--- config.mk ---
export PLATFORM = asap7
export DESIGN_NAME = dff_mem_seq
export DESIGN_NICKNAME = d
export VERILOG_FILES = /design/src/rtl/dff_mem_seq.sv
export SDC_FILE = /design/constraint.sdc
export NUM_CORES = 1
export LEC_CHECK = 0
export BUFFER_PORTS_ARGS = -buffer_cell BUFx4_ASAP7_75t_R
export CAP_MARGIN = 10
export CORE_MARGIN = 3
export CORE_UTILIZATION = 35
export CORNER = TC
export DETAILED_ROUTE_END_ITERATION = 8
export PLACE_DENSITY = 0.52
export SLEW_MARGIN = 40
export SYNTH_ARGS = -nofsm -noshare
export SYNTH_HDL_FRONTEND = slang
export SYNTH_SLANG_ARGS = --single-unit
--- constraint.sdc ---
# times in ps, capacitances in fF
create_clock -name clk -period 360 [get_ports clk]
set_clock_uncertainty 20 [all_clocks]
set_input_delay 18 -clock clk [delete_from_list [all_inputs] [get_ports clk]]
set_output_delay 18 -clock clk [all_outputs]
set_load 5 [all_outputs]
--- src/rtl/dff_mem_seq.sv ---
// Command-driven flip-flop word memory with pointer, auto-increment and FILL walk.
// READ data is registered (1 cycle) and held until rsp_ready; commands stall while a response is blocked or FILL runs.
module dff_mem_seq #(
  parameter int DATA_W   = 16,
  parameter int DEPTH    = 8,
  parameter int ADDR_W   = $clog2(DEPTH),
  parameter bit AUTO_INC = 1'b1
) (
  input  logic              clk,
  input  logic              rst_n,
  input  logic              cmd_valid,
  output logic              cmd_ready,
  input  logic [2:0]        cmd_op,
  input  logic [DATA_W-1:0] cmd_data,
  output logic              rsp_valid,
  input  logic              rsp_ready,
  output logic [DATA_W-1:0] rsp_data,
  output logic [ADDR_W-1:0] addr_out,
  output logic              busy,
  output logic              err
);

  localparam logic [2:0] OP_NOP      = 3'd0;
  localparam logic [2:0] OP_SET_ADDR = 3'd1;
  localparam logic [2:0] OP_WRITE    = 3'd2;
  localparam logic [2:0] OP_READ     = 3'd3;
  localparam logic [2:0] OP_FILL     = 3'd4;
  localparam logic [2:0] OP_SET_MODE = 3'd5;
  localparam logic [ADDR_W-1:0] LAST = ADDR_W'(DEPTH - 1);

  typedef enum logic {S_IDLE, S_FILL} state_t;

  state_t              state;
  logic [DATA_W-1:0]   mem [DEPTH];
  logic [ADDR_W-1:0]   ptr;
  logic [ADDR_W-1:0]   ptr_next;
  logic [ADDR_W-1:0]   fill_idx;
  logic [DATA_W-1:0]   fill_val;
  logic                inc;
  logic                rst_done;
  logic                accept;
  logic                addr_ok;

  // rst_done keeps cmd_ready low through reset and on the release edge itself
  assign cmd_ready = rst_done && (state == S_IDLE) && (!rsp_valid || rsp_ready);
  assign accept    = cmd_valid && cmd_ready;
  assign addr_out  = ptr;
  assign ptr_next  = (ptr == LAST) ? '0 : ptr + ADDR_W'(1);
  assign addr_ok   = 33'(cmd_data) < 33'(DEPTH);

  always_ff @(posedge clk or negedge rst_n) begin
    if (!rst_n) begin
      for (int i = 0; i < DEPTH; i++) mem[i] <= '0;
      state     <= S_IDLE;
      ptr       <= '0;
      fill_idx  <= '0;
      fill_val  <= '0;
      inc       <= AUTO_INC;
      rst_done  <= 1'b0;
      busy      <= 1'b0;
      rsp_valid <= 1'b0;
      rsp_data  <= '0;
      err       <= 1'b0;
    end else begin
      rst_done <= 1'b1;

      if (rsp_valid && rsp_ready) rsp_valid <= 1'b0;

      if (state == S_FILL) begin
        mem[fill_idx] <= fill_val;
        if (fill_idx == LAST) begin
          state    <= S_IDLE;
          busy     <= 1'b0;
          fill_idx <= '0;
        end else begin
          fill_idx <= fill_idx + ADDR_W'(1);
        end
      end

      if (accept) begin
        case (cmd_op)
          OP_NOP: ;
          OP_SET_ADDR: begin
            if (addr_ok) ptr <= ADDR_W'(cmd_data);
            else         err <= 1'b1;
          end
          OP_WRITE: begin
            mem[ptr] <= cmd_data;
            if (inc) ptr <= ptr_next;
          end
          OP_READ: begin
            rsp_data  <= mem[ptr];
            rsp_valid <= 1'b1;
            if (inc) ptr <= ptr_next;
          end
          OP_FILL: begin
            fill_val <= cmd_data;
            fill_idx <= '0;
            state    <= S_FILL;
            busy     <= 1'b1;
          end
          OP_SET_MODE: inc <= cmd_data[0];
          default: err <= 1'b1;
        endcase
      end
    end
  end

endmodule

### Yosys cells after proc, flatten, opt, wreduce, memory -nomap -nowiden

Index checks and enable logic that the tools add are counted.
W data, S select, Z words.

| word-level totals | value |
|---|---|
| bits in registers | 172 |
| input port bits | 23 |

| cells by class | value |
|---|---|
| add/subtract/negate cells | 2 |
| order comparisons | 5 |
| eq/ne operators | 10 |
| muxes and demuxes | 33 |
| bitwise logic cells | 4 |
| reduce and logical (&&, ||, !) cells | 17 |

Operators by type and width:

| operator | number |
|---|---|
| $mux W128 | 3 |
| $bwmux W128 | 2 |
| $demux W16 S3 | 2 |
| $mux W16 | 4 |
| $bmux W16 S3 | 1 |
| $mux W3 | 7 |
| $lt A16 B4 Y1 const B | 1 |
| $eq A3 B3 Y1 const B | 4 |
| $mux W1 | 12 |
| $ge A4 B4 Y1 const B | 2 |
| $lt A4 B1 Y1 const B | 2 |
| $not A3 Y4 | 2 |
| $add A3 B1 Y3 const B | 2 |
| $eq A3 B2 Y1 const B | 2 |
| $logic_and A1 B1 Y1 | 6 |
| $pmux W3 S2 | 1 |
| $reduce_and A2 Y1 | 3 |
| $reduce_or A5 Y1 | 1 |
| $ne A2 B2 Y1 const B | 2 |
| $reduce_and A4 Y1 | 1 |
| $eq A3 B1 Y1 const B | 1 |
| $logic_not A3 Y1 | 1 |
| $reduce_and A3 Y1 | 1 |
| $ne A2 B1 Y1 const B | 1 |
| other kinds (6) | 7 |

### Depth between registers and ports, before layout

Gate-level depths: netlist of run 1.

| logic depth | value |
|---|---|
| depth after elaboration | 10 |
| mapped depth | 8 |

### Least setup slack after synthesis of run 1

OpenSTA, ideal clock, no wires.

| path | value |
|---|---|
| path type | flip-flop to flip-flop |
| start | reg state |
| end | reg mem[122] (netlist name) |
| setup time | 8.4 ps |
| data arrival time | 293.7 ps |
| data required time | 331.6 ps |
| path slack | 37.9 ps |
| stages on the path, launching flop included | 7 |
| period minus slack after synthesis | 322.1 ps |
| cell sequence | DFFASRHQNx1 -> INVx1 -> OR5x1 -> OR5x1 -> BUFx6f -> OA211x2 -> AO21x2 |

| on the way | value |
|---|---|
| cells in the longest elaborated chain, start to end | 5 |
| elaborated cells between the ends (all ways) | 8 |
| classes of those cells | mux: 4; bitwise: 1; reduce/logical: 3 |

RTL lines:

| what | RTL line | text |
|---|---|---|
| start: declaration | 33 | `state_t state;` |
| start signal: assignment | 54 | `state <= S_IDLE;` |
| start signal: assignment | 72 | `state <= S_IDLE;` |
| start signal: assignment | 99 | `state <= S_FILL;` |
| parallel branches: the longest is 4 deep, another holds $mux W128 | - |  |
| $mux W128 * | 80 | `if (accept) begin` |
| end signal: indexed assignment | 70 | `mem[fill_idx] <= fill_val;` |
| end signal: indexed assignment | 88 | `mem[ptr] <= cmd_data;` |
| end: declaration | 34 | `logic [DATA_W-1:0] mem [DEPTH];` |

Every way passes the cells marked *.
A chain may end at the register's enable or synchronous reset.

### Final worst setup path of run 1

| path | value |
|---|---|
| start | reg ptr[0] (netlist: addr_out[0]) |
| end | reg mem[8] (netlist name) |

| on the way | value |
|---|---|
| cells in the longest elaborated chain, start to end | 8 |
| elaborated cells between the ends (all ways) | 9 |
| classes of those cells | order compare: 2; mux: 5; bitwise: 1; reduce/logical: 1 |

RTL lines:

| what | RTL line | text |
|---|---|---|
| start: declaration | 35 | `logic [ADDR_W-1:0] ptr;` |
| start signal: assignment | 84 | `if (addr_ok) ptr <= ADDR_W'(cmd_data);` |
| start signal: assignment | 89 | `if (inc) ptr <= ptr_next;` |
| start signal: assignment | 94 | `if (inc) ptr <= ptr_next;` |
| $not A3 Y4 (not written as such) * | 88 |  |
| $ge A4 B4 Y1 (not written as such) / $lt A4 B1 Y1 (equally long branches) | 88 |  |
| $logic_and A1 B1 Y1 (not written as such) | 88 |  |
| $mux W16 (not written as such) | 88 |  |
| $demux W16 S3 * | 88 |  |
| $bwmux W128 * | 88 |  |
| $mux W128 * | 81 | `case (cmd_op)` |
| $mux W128 * | 80 |  |

Mark *: on every way between the ends. The rest lies on a longest branch, timed or not.

==> flow_summary_export.csv, run 1 <==
group,metric,value,unit
run_status,outcome,"completed",
clock_network,cts_buffers,17,
place,hpwlAfterDp,2825,um
critical_path,cp-end-kind,"flip-flop",
power,powerDensity,19930,mW/mm^2
critical_path,r2r_slack,4,ps
critical_path,critPathKind,"flip-flop to flip-flop",
routing,first_pass_iters,4,
sta,setup_tns,0,ps
yosys,synth_warnings,1,
power,p_leak,114.0,nW
cells_and_area,area_growth,17.37,%
yosys,netlist_area,145.3,um^2
sta,worstMarginPinSlew,174.4,ps
floorplanning,start_util,0.3583,
clock_network,cts_setup_buffers,0,
yosys,synth_common_cells,"DFFASRHQNx1 (172), AO21x1 (169), NAND2x1 (133)",
floorplanning,fp.dieArea,695.8,um^2
clock_network,clkSlewWorstSetupHoldPaths,16,ps
grt,overflow,0,
clock_network,tritoncts,"done",
yosys,ys_async_sr_fraction,1.000,
yosys,synthCells,1031,
yosys,netlist.area_leader.share,0.4486,
sta,finalCriticalPeriod,356.5,ps
critical_path,crit_path_max_fanout,57,
routing,post-route-drc-count,0,
sta,hold_viol_final,0,
critical_path,arrival,416,ps
sta,setup_viol,0,
yosys,ys_seq_elements,172,
yosys,yosysMostFrequentCell,"DFFASRHQNx1",
flow_run,maxCapViolations,0,
sta,whs,6.765,ps
floorplanning,rows,74,
hold_path,hold_class,"input port to asynchronous set/reset pin",
routing,vias_per_cell,8.053,
routing,vias,11701,
cells_and_area,multiInputGateArea,69.47,um^2
yosys,avgSynthCellArea,0.1410,um^2
grt,grtUsageTotal,0.07269,
cells_and_area,nets,1319,
critical_path,worstRegToRegCells,5,
floorplanning,coreArea,405.7,um^2
floorplanning,die_h,26.38,um
sta,fin_crit_sh,0.9902,
place,place.gp.congestion,0.5689,
routing,ant_nets,0,
clock_network,ctsHtreeMaxLevel,4,
grt,grt_pass1_vias,9705,
cells_and_area,fill_cells,2129,
floorplanning,io_pins,46,
yosys,yosysSeqAreaShare,0.4486,
cells_and_area,seqCellArea,65.20,um^2
yosys,synth_flop_cell,"DFFASRHQNx1",
critical_path,critPathLaunchType,"flip-flop",
routing,wirelength,4330,um
sta,max_freq,2.805,GHz
cells_and_area,num_antenna_cells,0,
clock_network,cts.sinks,172,
sta,max_slew_margin,0.4549,
sta,rsz0062_at_grt,"false",
cells_and_area,drive_gt1_frac,0.3057,
grt,grt_pass1_wl,6272,um
grt,grt_max_degree,93,
floorplanning,die_w,26.38,um
power,peakVddDrop,4.292,mV
routing,dr.first_iter.drc_count,242,
yosys,ys_types,33,
routing,wire_per_inst,2.980,um
yosys,synth_top_area_cell,"DFFASRHQNx1",
clock_network,root_buffer,"BUFx4",
clock_network,clock_latency,89,ps
place,port_buffers,45,
yosys,synthTopCellsByArea,"DFFASRHQNx1 (45%), AO21x1 (10%), OA211x2 (10%), NAND2x1 (8.0%), BUFx2 (4.5%)",
sta,report.final.slew_viol_count,0,
clock_network,clk_path_buf_depth,2,
critical_path,required,419,ps
==> state kept, by name (all words and copies together), names as in the netlist <==
name       cells
err            1
state          1
mem          128
rsp_data      16
fill_idx       3
addr_out       3
rsp_valid      1
busy           1
fill_val      16
inc            1
rst_done       1
==> logic make-up (layout without fill, tap and decap cells) <==
kind of cell	Yosys count	after routing	synth area share
compound gates	401	401	0.3025
xor+xnor	2	2	0.002207
buf+inv	177	279	0.07333
flops	172	172	0.4486
other cells	1	173	0.0003009
simple gates	278	278	0.1730
==> repair_timing <==
action | CTS | global route
hold buffers | 76 | 0
resized for setup | 1 | 1
hold endpoints to repair | 331 | 0
endpoints found under the setup margin | 2 | 7
==> placed cells by master (no fill, tap or decap), types with 13 or more instances in the layout <==
master / n
TIEHIx1: 173
DFFASRHQNx1: 172
AO21x1: 169
NAND2x1: 133
OA211x2: 126
INVx1: 81
BUFx2: 76
AND3x1: 53
BUFx4: 45
AOI211x1: 32
BUFx3: 31
NOR2x1: 27
OA21x2: 22
BUFx10: 22
AND2x2: 20
BUFx6f: 16
OR3x1: 14
OR4x1: 14
OAI21x1: 13
==> cell type report <==
class                      count  area share
inverter                      82     0.02111
multi-input combinational    681      0.4072
tie                          173     0.04436
timing repair buffer         169     0.09025
sequential                   172      0.3822
clock buffer                  24     0.02778
clock inverter                 4    0.001795
tap                          148     0.02530
==> stage by stage <==
| step | instances | total power (W) | utilization | instance area, um^2 | setup slack [ps] |
|---|---|---|---|---|---|
| floorplan | 1203 | 0.002574 | - | 152.9 | 37.93 |
| global placement | 1349 | 0.002874 | 0.3944 | 160.0 | 8.199 |
| detailed placement | 1349 | 0.002882 | 0.3944 | 160.0 | 3.519 |
| CTS | 1453 | 0.003396 | 0.4205 | 170.6 | 7.943 |
| global route | 1453 | 0.003511 | 0.4205 | 170.6 | 1.411 |
| finish | 1453 | 0.003399 | 0.4205 | 170.6 | 3.544 |
==> critical path, cell delays in order, from the launching register on <==
cell         delay, ps
DFFASRHQNx1         65
BUFx3               30
BUFx6f              34
OR3x1               87
OA211x2             65
AO21x1              23
==> report_power, final <==
part | internal, W | total (W) | leakage, nW | switching (W)
registers | 0.000986 | 0.00122 | 31.4 | 0.000230
logic | 0.000894 | 0.00170 | 75.2 | 0.000801
clock network | 0.000275 | 0.000488 | 7.38 | 0.000213
total | 0.00216 | 0.00340 | 114 | 0.00124
==> final timing paths <==
kind | start | endpoint
min in group clk | cmd_op[1] | rsp_data[15]
max in group asynchronous | rst_n | mem[105]
max | addr_out[0] | mem[8]
max reg2reg | addr_out[0] | mem[8]
min | rst_n | rsp_data[2]
min reg2reg | rsp_data[7] | rsp_data[7]
==> metal layers <==
| metal | global-route usage | part of all wire | routed length [um] |
|---|---|---|---|
| M7 | 0 | 0 | 0 |
| M6 | 0 | 0 | 0 |
| M5 | 0.01487 | 0.018 | 76 |
| M4 | 0.02316 | 0.10 | 454 |
| M3 | 0.1317 | 0.45 | 1955 |
| M2 | 0.1853 | 0.43 | 1843 |
Power figures use the tool's default switching activity.
==> run 2: changes to the inputs <==
==> constraint.sdc (replaced) <==
# times in ps, capacitances in fF
create_clock -name clk -period 360 [get_ports clk]
set_clock_uncertainty 20 [all_clocks]
set_input_delay 72 -clock clk [delete_from_list [all_inputs] [get_ports clk]]
set_output_delay 72 -clock clk [all_outputs]
set_load 5 [all_outputs]
==> run 2 against run 1 <==
  * Worst setup slack improved by 10 ps
  * Critical path depth decreased by 2
  * Clock power about the same
  * Sequential power about the same
  * First-iteration DRC count increased by 28%
  * Hold slack got worse by 0.91 ps
  * Die area unchanged
  * Cell area decreased by 1.4%
  * Register-to-register slack improved by 17 ps
  * Global-route usage decreased by 0.38 points
  * Flip-flop and latch count unchanged
==> flow_summary_export.csv, run 2 (synthesized netlist as in run 1, its figures left out) <==
group,metric,value,unit
cells_and_area,final_cell_mix,"TIEHIx1 (173), DFFASRHQNx1 (172), AO21x1 (169)",
sta,rsz0062_at_grt,"false",
floorplanning,start_util,0.3583,
cells_and_area,largest-register,"mem",
cells_and_area,nets,1270,
sta,whs,5.854,ps
place,hpwlAfterDp,2826,um
sta,report.final.slew_viol_count,0,
clock_network,clk_path_buf_depth,2,
floorplanning,io_pins,46,
cells_and_area,num_antenna_cells,0,
grt,grtUsageTotal,0.06888,
sta,max_freq,2.889,GHz
place,place.gp.congestion,0.5618,
clock_network,cts.sinks,172,
power,p_leak,114.3,nW
clock_network,ctsHtreeMaxLevel,4,
critical_path,crit_path_max_fanout,11,
routing,vias,11239,
floorplanning,rows,74,
cells_and_area,reg.largest.list,"mem: 128 flops, fill_val: 16 flops, rsp_data: 16 flops",
cells_and_area,final_common_cell,"TIEHIx1",
floorplanning,die_w,26.38,um
cells_and_area,largest_reg_flops,128,
grt,grt_pass1_wl,5992,um
sta,finalCriticalPeriod,346.1,ps
critical_path,critPathKind,"flip-flop to output pin",
floorplanning,fp.dieArea,695.8,um^2
routing,ant_nets,0,
power,power,0.003383,W
critical_path,required,268,ps
clock_network,root_buffer,"BUFx4",
critical_path,cp-end-kind,"output pin",
flow_run,maxCapViolations,0,
cells_and_area,area_growth,15.77,%
routing,wl_m3,1876,um
cells_and_area,drive_gt1_frac,0.2810,
hold_path,hold_class,"input port to flip-flop",
sta,hold_viol_final,0,
grt,grt_pass1_vias,9300,
clock_network,clkSlewWorstSetupHoldPaths,16,ps
routing,m2_length,1798,um
critical_path,critPathLaunchType,"flip-flop",
place,port_buffers,45,
sta,setup_viol,0,
routing,wirelength,4131,um
grt,overflow,0,
run_status,outcome,"completed",
sta,worstMarginPinSlew,114.8,ps
routing,first_pass_iters,4,
routing,post-route-drc-count,0,
power,powerDensity,20110,mW/mm^2
routing,vias_per_cell,7.982,
routing,route.m4.wl,369,um
clock_network,cts_buffers,17,
cells_and_area,final_util,0.4148,
power,peakVddDrop,5.240,mV
sta,setup_tns,0,ps
grt,grt_max_degree,50,
floorplanning,die_h,26.38,um
floorplanning,coreArea,405.7,um^2
routing,wire_per_inst,2.934,um
clock_network,clock_latency,87,ps
clock_network,tritoncts,"done",
sta,max_slew_margin,0.6412,
routing,dr.first_iter.drc_count,309,
critical_path,arrival,254,ps
routing,highest_layer,"M5",
sta,fin_crit_sh,0.9615,
-- run 2: cell type report --
class / instances / area [um^2]
sequential: 172 / 65.20
fill: 2136 / 237.4
tap: 148 / 4.316
inverter: 82 / 3.660
multi-input combinational: 681 / 69.44
tie: 173 / 7.567
timing repair buffer: 120 / 12.83
clock buffer: 25 / 4.622
clock inverter: 7 / 0.6269
-- run 2: worst paths after layout --
kind / startpoint / to / slack [ps] / cells after the start
worst max-delay path: addr_out[2] / addr_out[2] / 14 / 3
min in group asynchronous: rst_n / mem[93] / 12 / 3
max in group asynchronous: rst_n / inc / 230 / 3
worst min register to register: rsp_data[0] / rsp_data[0] / 36 / 1
worst min-delay path: cmd_data[6] / fill_val[6] / 6 / 2
worst max register to register: addr_out[0] / mem[72] / 21 / 6
-- run 2: timing repair --
action,4_1_cts,5_1_grt
gates cloned,0,1
setup endpoints to repair,3,15
hold endpoints to repair,46,11
hold buffers,8,4
gates resized for setup,6,4
setup buffers,1,2
-- run 2: worst max-delay path, cell delays in order, from the launching register on --
cell	delay [ps]
DFFASRHQNx1	72
INVx2	26
BUFx4f	31
BUFx4	37
-- run 2: power by group --
group          switching (W)  internal, W  total (W)
combinational       0.000798     0.000882    0.00168
clock               0.000222     0.000269   0.000491
sequential          0.000227     0.000985    0.00121
total                0.00125      0.00214    0.00338
-- run 2: through the flow --
stage          instance area, um^2  setup WS (ps)  std cells
5_1_grt                      168.3          2.703       1408
4_1_cts                      167.7         0.3654       1402
2_1_floorplan                152.9          36.49       1203
3_3_place_gp                 161.6          17.51       1361
3_5_place_dp                 161.6          15.71       1361
6_report                     168.3          13.85       1408
-- run 2: routing by layer --
layer  global-route usage  up-vias
M7                      0        -
M6                      0        0
M5                0.01476        0
M4                0.01730       60
M3                 0.1251      678
M2                 0.1788     6592
M1                      -     3909
==> run 3: changes to the inputs <==
- REMOVE_ABC_BUFFERS: unset -> 1
==> run 3 against run 2 <==
  * First-iteration DRC count increased by 9.7%
  * Non-clock buffer count increased by 20
  * Largest power group unchanged
  * Maximum frequency decreased by 0.24%
  * Sequential power about the same
  * Via count increased by 1.2%
  * Critical path depth unchanged
==> flow_summary_export.csv, run 3 (synthesized netlist as in run 1, its figures left out) <==
group,metric,value,unit
critical_path,critPathLaunchType,"flip-flop",
floorplanning,io_pins,46,
power,powerDensity,19850,mW/mm^2
clock_network,clkSlewWorstSetupHoldPaths,19,ps
clock_network,ctsHtreeMaxLevel,4,
floorplanning,die_w,26.38,um
critical_path,required,268,ps
sta,worstMarginPinSlew,111.1,ps
routing,wirelength,4337,um
sta,finalCriticalPeriod,347.0,ps
critical_path,path_delay_family,"buffers and inverters",
clock_network,cts_buffers,17,
sta,max_freq,2.882,GHz
place,placed_cells,1374,
floorplanning,rows,74,
critical_path,cp_slowest_cell,"DFFASRHQNx1",
critical_path,critPathKind,"flip-flop to output pin",
clock_network,cts.sinks,172,
place,placed_area,162.4,um^2
place,port_buffers,45,
grt,overflow,0,
place,place.gp.congestion,0.5592,
hold_path,hold_class,"input port to asynchronous set/reset pin",
sta,report.final.slew_viol_count,0,
cells_and_area,final_cell_mix,"TIEHIx1 (173), DFFASRHQNx1 (172), AO21x1 (169)",
place,hpwlAfterDp,2825,um
routing,dr.first_iter.drc_count,339,
sta,setup_viol,0,
sta,fin_crit_sh,0.9638,
routing,post-route-drc-count,0,
cells_and_area,largest_reg_flops,128,
critical_path,arrival,255,ps
cells_and_area,area_growth,16.71,%
power,peakVddDrop,5.484,mV
power,p_leak,116.2,nW
critical_path,crit_path_max_fanout,12,
grt,grt_pass1_wl,6221,um
cells_and_area,final_common_cell,"TIEHIx1",
cells_and_area,num_antenna_cells,0,
critical_path,worstPathCellList,"INVx2 -> BUFx6f -> BUFx4",
flow_run,maxCapViolations,0,
clock_network,root_buffer,"BUFx4",
grt,grt_max_degree,48,
cells_and_area,largest-register,"mem",
routing,vias,11369,
routing,ant_nets,0,
critical_path,crit_buf_inv,3,
sta,hold_viol_final,0,
routing,vias_per_cell,7.961,
sta,max_slew_margin,0.6527,
clock_network,clk_path_buf_depth,2,
floorplanning,coreArea,405.7,um^2
critical_path,max_stage_delay,74,ps
cells_and_area,nets,1290,
grt,grt_pass1_vias,9653,
grt,grtUsageTotal,0.07302,
cells_and_area,fin_area,169.6,um^2
clock_network,tritoncts,"done",
cells_and_area,drive_gt1_frac,0.2914,
sta,rsz0062_at_grt,"false",
clock_network,clock_latency,89,ps
cells_and_area,reg.largest.list,"mem: 128 flops, fill_val: 16 flops, rsp_data: 16 flops",
floorplanning,start_util,0.3583,
run_status,outcome,"completed",
floorplanning,die_h,26.38,um
routing,first_pass_iters,4,
cells_and_area,stdcell_count,1428,
floorplanning,fp.dieArea,695.8,um^2
critical_path,cp-end-kind,"output pin",
routing,wire_per_inst,3.037,um
[run 3: cell types whose count changed in the layout (fill, tap and decap cells not counted), sizes merged]
cell  before  now
BUF      145  168
INV       89   86
[run 3: worst min-delay path, cell delays in order]
cell and delay [ps]:
BUFx2 13, BUFx2 15, BUFx2 16, BUFx5 25
[run 3: what timing repair did]
action,CTS,global route
setup buffers,1,1
resized for setup,4,1
hold buffers,15,3
setup endpoints to repair,2,2
endpoints found under the hold margin,104,18
[run 3: layout make-up]
cell class | count | area [um^2]
Sequential cell | 172 | 65.20
Multi-Input combinational cell | 681 | 69.44
Tie cell | 173 | 7.567
Inverter | 82 | 3.616
Timing Repair Buffer | 140 | 14.35
Tap cell | 148 | 4.316
Fill cell | 2092 | 236.0
Clock inverter | 4 | 0.3062
Clock buffer | 28 | 4.841
[run 3: final timing paths]
path | startpoint | endpoint | slack (ps) | cells past startpoint
min reg2reg | rsp_data[5] | rsp_data[5] | 37 | 1
max reg2reg | addr_out[2] | mem[106] | 24 | 7
max in group asynchronous | rst_n | rsp_data[11] | 177 | 7
max | addr_out[2] | addr_out[2] | 13 | 3
min in group clk | cmd_op[2] | inc | 13 | 3
min | rst_n | inc | 7 | 4
[run 3: per-layer routing]
metal	up-vias	GRT usage	wire length, um
M1	3949	-	-
M4	68	0.02102	378
M5	0	0.01627	106
M3	656	0.1460	2126
M2	6696	0.1707	1726
M6	0	0	0
M7	-	0	0
[run 3: through the flow]
step / hold slack, ps / setup WS (ps) / TNS [ps] / utilization / power, W
after detailed placement: 38.49 / 15.47 / 0 / 0.4003 / 0.002870
after floorplan: 25.33 / -338.4 / -35929 / - / 0.002520
after global placement: 37.38 / 17.15 / 0 / 0.4003 / 0.002866
after CTS: 0.01320 / 7.012 / 0 / 0.4161 / 0.003363
after global routing: 0.3406 / 1.989 / 0 / 0.4182 / 0.003484
final: 6.750 / 13.02 / 0 / 0.4182 / 0.003367
[run 3: report_power, final]
group	internal (W)	switching, W
Combinational	0.000885	0.000796
Sequential	0.000985	0.000216
Clock	0.000272	0.000212
